## src/rtl/comparator_pkg.sv

```systemverilog
`default_nettype none
// ============================================================================
// comparator_pkg : shared FSM state, result encoding and chunk-count helper
// Revision 1.0
// ============================================================================
package comparator_pkg;

  typedef enum logic [0:0] {
    IDLE = 1'b0,
    RUN  = 1'b1
  } state_t;

  typedef enum logic [1:0] {
    RES_EQ = 2'd0,
    RES_GT = 2'd1,
    RES_LT = 2'd2
  } result_t;

  function automatic int nchunk(input int width, input int chunk);
    return width / chunk;
  endfunction

endpackage
`default_nettype wire

```

## src/rtl/comparator_chunk.sv

```systemverilog
`default_nettype none
// ============================================================================
// comparator_chunk : combinational unsigned gt/lt/eq of one CHUNK-bit slice
// Revision 1.0
// ============================================================================
module comparator_chunk #(
  parameter int CHUNK = 4
) (
  input  logic [CHUNK-1:0] a,
  input  logic [CHUNK-1:0] b,
  output logic             gt,
  output logic             lt,
  output logic             eq
);

  assign gt = (a > b);
  assign lt = (a < b);
  assign eq = (a == b);

endmodule
`default_nettype wire

```

## src/rtl/comparator_nbit_serial.sv

```systemverilog
`default_nettype none
// ============================================================================
// comparator_nbit_serial : WIDTH-bit magnitude compare, CHUNK bits/cycle, MSB first
// Revision 1.0
// ============================================================================
module comparator_nbit_serial
  import comparator_pkg::*;
#(
  parameter int WIDTH      = 16,
  parameter int CHUNK      = 4,
  parameter bit EARLY_EXIT = 1'b1
) (
  input  logic             clk,
  input  logic             rst_n,
  input  logic             start,
  input  logic             is_signed,
  input  logic [WIDTH-1:0] A,
  input  logic [WIDTH-1:0] B,
  output logic             busy,
  output logic             done,
  output logic             A_gt_B,
  output logic             A_lt_B,
  output logic             A_eq_B
);

  localparam int NCHUNK = nchunk(WIDTH, CHUNK);
  localparam int KW     = (NCHUNK > 1) ? $clog2(NCHUNK) : 1;
  localparam int NSLOT  = 1 << KW;
  localparam logic [KW-1:0] K_LAST = KW'(NCHUNK - 1);

  generate
    if ((CHUNK < 1) || (WIDTH % CHUNK != 0)) begin : g_bad_chunk
      $error("comparator_nbit_serial: WIDTH must be a positive multiple of CHUNK");
    end
  endgenerate

  state_t           state_q, state_d;
  result_t          res_q, res_d, res_now, chunk_res;
  logic [WIDTH-1:0] a_q, a_d, b_q, b_d;
  logic             sgn_q, sgn_d;
  logic [KW-1:0]    k_q, k_d;
  logic             gt_q, gt_d, lt_q, lt_d, eq_q, eq_d, done_q, done_d;

  // Slot table padded to a power of two so k indexes it at its natural width.
  logic [CHUNK-1:0] a_slot [NSLOT];
  logic [CHUNK-1:0] b_slot [NSLOT];
  logic [CHUNK-1:0] cmp_a, cmp_b;
  logic             c_gt, c_lt, c_eq;

  for (genvar i = 0; i < NSLOT; i++) begin : g_slot
    if (i < NCHUNK) begin : g_used
      assign a_slot[i] = a_q[WIDTH-1-i*CHUNK -: CHUNK];
      assign b_slot[i] = b_q[WIDTH-1-i*CHUNK -: CHUNK];
    end else begin : g_pad
      assign a_slot[i] = '0;
      assign b_slot[i] = '0;
    end
  end

  // Flipping the sign bits of the top chunk maps two's-complement order onto unsigned order.
  always_comb begin
    cmp_a = a_slot[k_q];
    cmp_b = b_slot[k_q];
    if (sgn_q && (k_q == '0)) begin
      cmp_a[CHUNK-1] = ~cmp_a[CHUNK-1];
      cmp_b[CHUNK-1] = ~cmp_b[CHUNK-1];
    end
  end

  comparator_chunk #(.CHUNK(CHUNK)) u_chunk (
    .a  (cmp_a),
    .b  (cmp_b),
    .gt (c_gt),
    .lt (c_lt),
    .eq (c_eq)
  );

  always_comb begin
    unique case ({c_gt, c_lt, c_eq})
      3'b100:  chunk_res = RES_GT;
      3'b010:  chunk_res = RES_LT;
      default: chunk_res = RES_EQ;
    endcase
  end

  always_ff @(posedge clk or negedge rst_n) begin
    if (!rst_n) begin
      state_q <= IDLE;
      res_q   <= RES_EQ;
      a_q     <= '0;
      b_q     <= '0;
      sgn_q   <= 1'b0;
      k_q     <= '0;
      gt_q    <= 1'b0;
      lt_q    <= 1'b0;
      eq_q    <= 1'b0;
      done_q  <= 1'b0;
    end else begin
      state_q <= state_d;
      res_q   <= res_d;
      a_q     <= a_d;
      b_q     <= b_d;
      sgn_q   <= sgn_d;
      k_q     <= k_d;
      gt_q    <= gt_d;
      lt_q    <= lt_d;
      eq_q    <= eq_d;
      done_q  <= done_d;
    end
  end

  always_comb begin
    state_d = state_q;
    res_d   = res_q;
    a_d     = a_q;
    b_d     = b_q;
    sgn_d   = sgn_q;
    k_d     = k_q;
    gt_d    = gt_q;
    lt_d    = lt_q;
    eq_d    = eq_q;
    done_d  = 1'b0;
    // Once a chunk has differed the outcome is frozen for the rest of the run.
    res_now = (res_q == RES_EQ) ? chunk_res : res_q;
    unique case (state_q)
      IDLE: begin
        if (start) begin
          a_d     = A;
          b_d     = B;
          sgn_d   = is_signed;
          k_d     = '0;
          res_d   = RES_EQ;
          state_d = RUN;
        end
      end
      RUN: begin
        if ((k_q == K_LAST) || (EARLY_EXIT && (res_now != RES_EQ))) begin
          state_d = IDLE;
          done_d  = 1'b1;
          gt_d    = (res_now == RES_GT);
          lt_d    = (res_now == RES_LT);
          eq_d    = (res_now == RES_EQ);
        end else begin
          k_d   = k_q + KW'(1);
          res_d = res_now;
        end
      end
      default: state_d = IDLE;
    endcase
  end

  assign busy   = (state_q == RUN);
  assign done   = done_q;
  assign A_gt_B = gt_q;
  assign A_lt_B = lt_q;
  assign A_eq_B = eq_q;

endmodule
`default_nettype wire

```

## config.mk

```make
export PLATFORM = ihp-sg13g2
export DESIGN_NAME = comparator_nbit_serial
export DESIGN_NICKNAME = d
export VERILOG_FILES = /design/src/rtl/comparator_pkg.sv /design/src/rtl/comparator_chunk.sv /design/src/rtl/comparator_nbit_serial.sv
export SDC_FILE = /design/constraint.sdc
export NUM_CORES = 1
export LEC_CHECK = 0
export CELL_PAD_IN_SITES_DETAIL_PLACEMENT = 1
export CELL_PAD_IN_SITES_GLOBAL_PLACEMENT = 2
export CORE_MARGIN = 20
export CORE_UTILIZATION = 48
export CTS_BUF_LIST = sg13g2_buf_16
export CTS_CLUSTER_SIZE = 8
export DETAILED_ROUTE_END_ITERATION = 10
export DONT_BUFFER_PORTS = 1
export PLACE_DENSITY_LB_ADDON = 0.08
export SLEW_MARGIN = 0
export SYNTH_ARGS = -nofsm -noshare
export SYNTH_HDL_FRONTEND = slang
export SYNTH_SLANG_ARGS = --single-unit
```

## constraint.sdc

```tcl
create_clock -name clk -period 4.02 [get_ports clk]
set_input_delay 0.804 -clock clk [delete_from_list [all_inputs] [get_ports clk]]
set_output_delay 0.804 -clock clk [all_outputs]
set_load 0.01 [all_outputs]
```

Word level (Yosys, flattened, before mapping)
Index checks and enable logic that the tools add are counted.

word-level totals
  bits in registers = 42
  bits of input ports = 36

operators by class
  add/sub/neg operators = 1
  magnitude comparators = 3
  equal/unequal tests = 8
  mux-type cells = 20
  bitwise gates (word level) = 4
  reduce and logical (&&, ||, !) cells = 9

operator list
  kind                 number
  $bmux 4 s2           2
  $mux 4               4
  $pmux 2 s2           3
  $mux 2               4
  $logic_not 2->1      3
  $mux 1               6
  $reduce_and 2->1     3
  $eq 2x2->1 const B   2
  $eq 4x4->1           1
  $gt 4x4->1           1
  $lt 4x4->1           1
  $ne 2x2->1 const B   2
  $eq 3x2->1 const B   1
  $eq 3x3->1 const B   1
  $ge 3x3->1 const B   1
  $not 1->1            3
  $not 2->3            1
  $add 2x1->2 const B  1
  $eq 2x1->1 const B   1
  $pmux 1 s2           1
  $reduce_bool 2->1    1
  $logic_and 1x1->1    1
  $logic_or 1x1->1     1

Depth between registers and ports, before layout
Gate-level depths: netlist of the first run.

  depth in word-level cells = 14
  depth in mapped cells = 7

By module
A second synthesis of the first run with hierarchy kept.

unflattened totals
  cells, all modules = 146
  area, all modules = 3632.4 sq um

modules (own cells, without submodules)
  module                  instances  cells an instance  area each (sq um)  sequential area each (sq um)
  comparator_nbit_serial  1          125                3423.8             2057.5
  comparator_chunk        1          21                 208.7              0.0

Worst setup path after synthesis of the first run
OpenSTA, ideal clock, no wires.

  kind = input to register
  from = input port start
  to = register b_q[0]
  library setup time = 0.122 ns
  arrival = 1.531 ns
  required time = 3.898 ns
  slack = 2.367 ns
  cell stages on the path = 4
  buffers on the path = 2
  path through = nor2b_1 -> buf_1 -> buf_1 -> mux2_1

on the way
  cells in the longest elaborated chain, start to end = 1

RTL lines
  item                        line                           text
  start: declaration          comparator_nbit_serial.sv:15   input logic start,
  $reduce_and 2->1 (no line)  --
  end signal: assignment      comparator_nbit_serial.sv:91   b_q <= '0;
  end signal: assignment      comparator_nbit_serial.sv:102  b_q <= b_d;
  end: declaration            comparator_nbit_serial.sv:39   logic [WIDTH-1:0] a_q, a_d, b_q, b_d;

Every way passes these cells.
A chain may end at the register's enable or synchronous reset.

Final worst setup path of the first run
  from = register k_q[1]
  to = register k_q[0]

on the way
  cells in the longest elaborated chain, start to end = 14
  elaborated cells on any way between the ends = 25
  classes of those cells = order compare (2); eq/ne (5); mux (10); bitwise (3); reduce/logical (5)

RTL lines
  item                                      line                                                        text
  start: declaration                        comparator_nbit_serial.sv:41                                logic [KW-1:0] k_q, k_d;
  start signal: assignment                  comparator_nbit_serial.sv:104                               k_q <= k_d;
  $not 2->3 (not written as such)           comparator_nbit_serial.sv:62, comparator_nbit_serial.sv:63
  $bmux 4 s2 (on tied branches)             comparator_nbit_serial.sv:62, comparator_nbit_serial.sv:63
  $mux 4 (on tied branches) (2 in a row)    comparator_nbit_serial.sv:62, comparator_nbit_serial.sv:63
  $not 1->1 (on tied branches)              comparator_nbit_serial.sv:65, comparator_nbit_serial.sv:66
  $mux 1                                    comparator_nbit_serial.sv:64                                if (sgn_q && (k_q == '0)) begin
  $lt 4x4->1 (tied with other cells)        comparator_chunk.sv:17                                      assign lt = (a < b);
  $eq 3x2->1 or $eq 3x3->1 (tied branches)  comparator_nbit_serial.sv:79                                unique case ({c_gt, c_lt, c_eq})
  $pmux 2 s2                                comparator_nbit_serial.sv:79
  $mux 2                                    comparator_nbit_serial.sv:124                               res_now = (res_q == RES_EQ) ? chunk_res : res_q;
  $reduce_bool 2->1                         comparator_nbit_serial.sv:137                               if ((k_q == K_LAST) || (EARLY_EXIT && (res_now != RES_EQ))) begin
  $logic_or 1x1->1 (*)                      comparator_nbit_serial.sv:137
  $ne 2x2->1 (no line) (*)                  --
  $reduce_and 2->1 (no line) (*)            --

Mark *: on every way between the ends. The rest lies on a longest branch, timed or not. The select of a mux whose other input is x is not followed.

==> summary.md, run 1 <==
| Metric | Value |
|---|---|
| Routed len/inst | 34.8 um |
| Setup Skew | 0.00216 ns |
| Slowest CP cell | dfrbpq_1 |
| Metal4 wire length | ~30 um |
| Largest net degree at the start of global routing | 43 |
| DRC Markers | 0 |
| Avg Inst Size Synth | 24.8 um^2 |
| Post-synthesis cell type count | 23 |
| Synth top area cells | dfrbpq_1 57%, mux2_1 17%, mux4_1 8.4%, xor2_1 2.8%, nand2b_1 1.5% |
| Placed insts | 147 |
| Lkg Pwr | 214 nW |
| Mapped Cells | approximately 150 |
| Initial antenna violation count | 0 |
| Final wirelength | 5640 um |
| DRT Metal2 WL | approximately 3200 um |
| Cell chain of the critical path | buf_1 -> mux4_1 -> xor2_1 -> nor4_2 -> nand3_1 -> or2_1 -> a221oi_1 |
| Multi-input logic area | about 0.0014 mm^2 |
| DP HPWL | 4290 um |
| Commonest non-fill, non-tap cells in the layout | 42 x dfrbpq_1, 33 x mux2_1, 12 x inv_1 |
| Seq/Total Area, Yosys | between 50 and 60% |
| Max-slew headroom | 87.4% |
| Pins over their fanout limit | 0 |
| 1st-pass router iterations | 4 |
| Share of cells above drive strength 1 | slightly above 6% |
| Syn nets | 182 |
| Worst hold path depth | 2 |
| RR Startpoint | k_q[1] |
| RSZ-0062 raised after global routing | no |
| Post-CTS Hold Buffers | 0 |
| Vias in the first global route | 1,255 |
| FF-to-FF End | k_q[0] |
| GR Overflow Total | 0 |
| Tap Cells | 0 |
| Final Net Count | 194 |
| Maximum clock rate | about 530 MHz |
| Flops & latches, synth | 42 |
| Drt first-iter violations | 43 |
| GRT Total Usage | 5.17% |
| Worst r2r path cells | 7 |
| Synth top area share | between 50% and 60% |
| CP required | 4.04 ns |
| Post-synth top area cell | dfrbpq_1 |
| Ports | 41 |
| Stages on the worst setup path | 7 |
| CP bufs+invs | 1 |
| Clock root cell | buf_16 |
| ANT cells | 0 |
| Clk pin slew, worst setup/hold paths | 0.02 ns |
| Initial Utilization | 50.4% |
| Post-Syn Area | 0.00362 mm^2 |
| Status | finished clean |
| Final hold violations | 0 |
| Delay-heaviest family, CP | simple AND/OR/NAND/NOR gates |
| Hold crit path type | register to register |
| Area delta synth->final | 10.9% |
| Period minus WS final | 1.90 ns |
| Via count | 1,066 |
| Commonest non-fill, non-tap cell in the layout | dfrbpq_1 |
| Worst-Skew Late Latency | 0.16 ns |
| Non-filler cells, final | 162 |
| First-pass GRT wire length | between 8000 and 9000 um |
| Crit. Startpoint | k_q[1] |
| Crit path to | k_q[0] |
| Tcrit/Tclk final | a little under half |
| Setup violators final | 0 |
| CP Capture Type | register |
| Worst Path Max Fanout | 8 |
| Max Root-Sink Buffers | 2 |
| Routability cong. | 0.533 |
| Routed Antenna Nets | 0 |
| I/O Buffers | 0 |
| Total of max-cap violations | 0 |
| Register area | just over 0.002 mm^2 |
| CTS resizes | 0 |
| Setup TNS | 0 ns |
| Synth Warn # | 1 |
| Peak VDD IR | 2010 uV |
| Post-CTS Setup Bufs | 0 |
| DR WL Metal3 | 2450 um |
| Pwr/cell area | 395 mW/mm^2 |
| Filler cells | around 420 |
| Max-slew violations | 0 |
| Crit Path Category | register to register |
| Crit-path max cell delay | 0.31 ns |
| Die Area | 0.0161 mm^2 |
| Worst-margin pin slew | 0.316 ns |
| CTS Sinks | between 40 and 50 |
| H-tree levels | 3 |
| Num rows | 22 |
| CTS buffer count | 9 |
| Reg2reg setup slack | 2.12 ns |
| Detail-routed via count per cell | around 6.6 |
| Worst Path Arrival | ~1.9 ns |
| Die Ht | between 100 and 150 um |
| Setup crit start kind | register |
| CTS tree | built |
| Core area | approximately 0.0072 mm^2 |
| DIE WIDTH | ~130 um |
[routing by layer]
layer | global-route usage, % | up-vias | share of wire (%)
Metal1 | - | 593 | -
Metal2 | 13.5 | 471 | 56
Metal3 | 7.87 | 2 | 43
Metal4 | 0 | 0 | 0.53
Metal5 | 0 | - | 0
[logic make-up (layout without fill, tap and decap cells)]
group | after synthesis | after routing | share of synthesized area (%)
AO/OA/AOI/OAI | 11 | 11 | 3.16
XOR/XNOR | 7 | 7 | 2.81
AND/OR/NAND/NOR | 33 | 33 | 8.58
flip-flops | 42 | 42 | 56.9
buffers and inverters | 12 | 28 | 3.61
multiplexers | 41 | 41 | 25.0
[worst min-delay path by stage]
stage	endpoint	start	slack, ns
after floorplan	sgn_q	sgn_q	0.28
after detailed placement	sgn_q	sgn_q	0.31
after global placement	sgn_q	sgn_q	0.30
after CTS	sgn_q	sgn_q	0.31
final	sgn_q	sgn_q	0.31
after global routing	b_q[6]	b_q[6]	0.33
[cells in the mapped netlist]
| cell type | n |
|---|---|
| a21oi_1 | 3 |
| a221oi_1 | 2 |
| a22oi_1 | 2 |
| and2_1 | 4 |
| buf_1 | 4 |
| buf_16 | 1 |
| buf_8 | 1 |
| dfrbpq_1 | 42 |
| inv_1 | 6 |
| mux2_1 | 33 |
| mux4_1 | 8 |
| nand2_1 | 1 |
| nand2b_1 | 6 |
| nand3_1 | 1 |
| nand3b_1 | 1 |
| nor2_1 | 4 |
| nor2b_1 | 6 |
| nor3_1 | 4 |
| nor4_1 | 2 |
| nor4_2 | 1 |
| o21ai_1 | 4 |
| or2_1 | 3 |
| xor2_1 | 7 |
[flip-flops by register name (all words and copies together), names as in the netlist]
signal  cells
a_q        16
res_q       2
b_q        16
A_lt_B      1
sgn_q       1
done        1
busy        1
k_q         2
A_gt_B      1
A_eq_B      1
[power breakdown]
| part | switching, W | internal, W | total (W) |
|---|---|---|---|
| registers | 0.0000583 | 0.000741 | 0.000799 |
| clock network | 0.000134 | 0.000329 | 0.000463 |
| logic | 0.000126 | 0.000196 | 0.000321 |
| total | 0.000318 | 0.00127 | 0.00158 |
[worst min-delay path: stages, from the launching register on]
cell      delay [ns]
dfrbpq_1        0.16
inv_1           0.05
o21ai_1         0.06
[layout make-up]
| type | count | share of cell area, % |
|---|---|---|
| flip-flops and latches | 42 | 51.3 |
| multi-input cells | 92 | 35.6 |
| clock buffers | 9 | 10.2 |
| inverters | 6 | 0.814 |
| repair buffers | 7 | 1.27 |
| clock inverters | 6 | 0.814 |
[through the flow]
| step | power, W | instance area, um^2 | setup WS [ns] | hold slack (ns) | utilization, % |
|---|---|---|---|---|---|
| global route | 0.00165 | 4010 | 1.98 | 0.328 | 55.8 |
| global placement | 0.00112 | 3570 | 2.12 | 0.299 | 49.7 |
| floorplan | 0.00108 | 3620 | 2.37 | 0.279 | - |
| detailed placement | 0.00113 | 3570 | 2.11 | 0.305 | 49.7 |
| CTS | 0.00160 | 4010 | 2.09 | 0.314 | 55.8 |
| finish | 0.00158 | 4010 | 2.12 | 0.310 | 55.8 |
No activity file was read; power rests on OpenSTA's default activity.
==> inputs of run 2 (changes only) <==
- ABC_AREA: unset -> 1
- CORE_UTILIZATION: 48 -> 41
- clock period: 4.02 -> 1.9 ns (I/O delays scaled with it)
==> run 2 against run 1 <==
  * Clock power grew 110%
  * Power grew 130%
  * Non-clock buffer count grew 3
  * Combinational power grew to 2.9 times the previous value
  * Count of clock-buffer cells in the layout is the same
  * Fmax grew 15%
  * Core utilization shrank 8.4 points
  * Highest routed layer unchanged
==> summary.md, run 2 <==
| Metric | Value |
|---|---|
| Status | finished clean |
| Post-CTS Hold Buffers | 0 |
| Internal power | 0.00269 W |
| Setup crit start kind | register |
| Clock power frac | between 20 and 30% |
| Maximum clock rate | about 610 MHz |
| Synth top area cells | dfrbpq_1 50%, mux2_1 13%, nand2_1 10%, nor2_1 4.6%, nand3_1 4.0% |
| CP Capture Type | register |
| DP HPWL | 5980 um |
| Largest net degree at the start of global routing | 43 |
| Syn nets | about 290 |
| Area delta synth->final | 9.07% |
| Metal4 wire length | 37 um |
| Switching pwr | 0.000899 W |
| Routed Antenna Nets | 0 |
| Vias in the first global route | 1,788 |
| Initial antenna violation count | 0 |
| Post-CTS Setup Bufs | 0 |
| DRC Markers | 0 |
| DP Area | approximately 0.0040 mm^2 |
| Final hold violations | 0 |
| Post-synth top area cell | dfrbpq_1 |
| Setup TNS | 0 ns |
| Lkg Pwr | 314 nW |
| Worst Path Arrival | 1.69 ns |
| ANT cells | 0 |
| H-tree levels | 3 |
| Mapped Cells | 249 |
| Worst-margin pin slew | 0.254 ns |
| Clock root cell | buf_16 |
| Fin area | 0.00447 mm^2 |
| First-pass GRT wire length | 11,700 um |
| Flops & latches, synth | 42 |
| Pins over their fanout limit | 0 |
| CTS tree | built |
| Die Area | 0.0196 mm^2 |
| Sw Share | roughly a quarter |
| Seq/Total Area, Yosys | 50.2% |
| Max-slew headroom | 89.9% |
| I/O Buffers | 0 |
| Via count | 1,583 |
| Hold_ws | 0.301 ns |
| Num rows | 25 |
| Max Root-Sink Buffers | 2 |
| Tap Cells | 0 |
| Die Ht | approximately 140 um |
| Synth top area share | around 50% |
| Filler cells | 630 |
| Share of cells above drive strength 1 | approximately an eighth |
| Crit Path Category | register to register |
| Synth Warn # | 1 |
| Total of max-cap violations | 0 |
| CTS buffer count | 9 |
| CTS resizes | 0 |
| Commonest non-fill, non-tap cell in the layout | nand2_1 |
| Worst-Skew Late Latency | between 0.15 and 0.2 ns |
| Max-slew violations | 0 |
| Post-Place Setup Slack | about 0.26 ns |
| Pwr/cell area | 802 mW/mm^2 |
| DIE WIDTH | 140 um |
| Final core utilization | 47.4% |
| Tcrit/Tclk final | 86.4% |
| Hold crit path type | register to register |
| Commonest non-fill, non-tap cells in the layout | 58 x nand2_1, 42 x dfrbpq_1, 29 x mux2_1 |
| Initial Utilization | 43.5% |
| 1st-pass router iterations | 4 |
| Final Net Count | 298 |
| Post-Syn Area | 0.00410 mm^2 |
| Routability cong. | roughly 0.5 |
| DR WL Metal3 | 3470 um |
| Final wirelength | 7540 um |
| Worst Path Max Fanout | 7 |
| Core area | 0.00943 mm^2 |
| Setup violators final | 0 |
| Sequential fraction of design power | about 47% |
| Most frequent cells after synthesis | 58 x nand2_1, 42 x dfrbpq_1, 29 x mux2_1 |
| CTS Sinks | 42 |
| Avg Inst Size Synth | 16.5 um^2 |
| Ports | 41 |
| Most frequent cell after synthesis | nand2_1 |
| Routed len/inst | 28.3 um |
| Period minus WS final | between 1.5 and 2 ns |
| Post-synthesis cell type count | 22 |
| GR Overflow Total | 0 |
| DRT Metal2 WL | 4030 um |
| CP required | 1.95 ns |
| Clk pin slew, worst setup/hold paths | 0.02 ns |
| Combinational fraction of design power | 25.7% |
| Largest registers | a_q x16, b_q x16 |
| Drt first-iter violations | 49 |
| GRT Total Usage | 5.55% |
| Peak VDD IR | 7900 uV |
| RSZ-0062 raised after global routing | no |
| Setup Skew | around 0.0014 ns |
| Worst setup margin | between 0.2 and 0.3 ns |
| Detail-routed via count per cell | around 6.0 |
| Most used DFF post-synth | dfrbpq_1 |
-- run 2: critical path: stages (launching register included) --
cell      delay [ns]
dfrbpq_1        0.24
buf_2           0.17
inv_2           0.06
nand2_1         0.10
nor2b_1         0.06
nor2_1          0.08
nand2_1         0.08
nand2_2         0.05
nand2_2         0.05
nor2_2          0.10
nor2b_2         0.14
nand4_1         0.23
nand2b_1        0.14
nand2_1         0.04
-- run 2: worst paths after layout --
kind,start,to,slack [ns],cells after the start
worst max-delay path,k_q[1],k_q[0],0.26,13
worst min-delay path,res_q[1],res_q[1],0.30,2
worst max register to register,k_q[1],k_q[0],0.26,13
worst min register to register,res_q[1],res_q[1],0.30,2
max in group asynchronous,rst_n,b_q[10],1.55,0
min in group asynchronous,rst_n,a_q[12],0.32,0
-- run 2: area by class of cell --
type                       instances  area, um^2  area share [%]
clock inverter                     6        32.7           0.730
multi-input combinational        178        1780            39.7
sequential                        42        2060            46.0
clock buffer                       9         408            9.13
inverter                          21         122            2.72
timing repair buffer              10        76.2            1.70
-- run 2: power by group through the flow --
stage / sequential (W) / clock, W / combinational [W]
floorplan: 0.00164 / 0 / 0.000792
global placement: 0.00170 / 0 / 0.000889
detailed placement: 0.00170 / 0 / 0.000917
CTS: 0.00170 / 0.000997 / 0.000927
global route: 0.00172 / 0.00103 / 0.00103
finish: 0.00168 / 0.000980 / 0.000921
-- run 2: cells by family (layout without fill, tap and decap cells) --
| kind of cell | count (synthesis) | count (layout) | share of synthesized area [%] |
|---|---|---|---|
| and+or+nand+nor | 142 | 142 | 28.8 |
| DFF | 42 | 42 | 50.2 |
| muxes | 29 | 29 | 12.8 |
| buffers and inverters | 29 | 46 | 6.50 |
| AOI/OAI and AO/OA | 6 | 6 | 1.37 |
| xor gates and xnor gates | 1 | 1 | 0.354 |
-- run 2: metrics by stage --
step	power, W	instances
after global routing	0.00378	266
final	0.00359	266
after floorplan	0.00244	249
after global placement	0.00259	251
after detailed placement	0.00262	251
after CTS	0.00362	266
-- run 2: routing by layer --
metal   share of wire [%]  vias up  track usage, %
Metal5                  0        -               0
Metal4               0.49        0               0
Metal3                 46        9            9.09
Metal2                 53      718            13.7
Metal1                  -      856               -
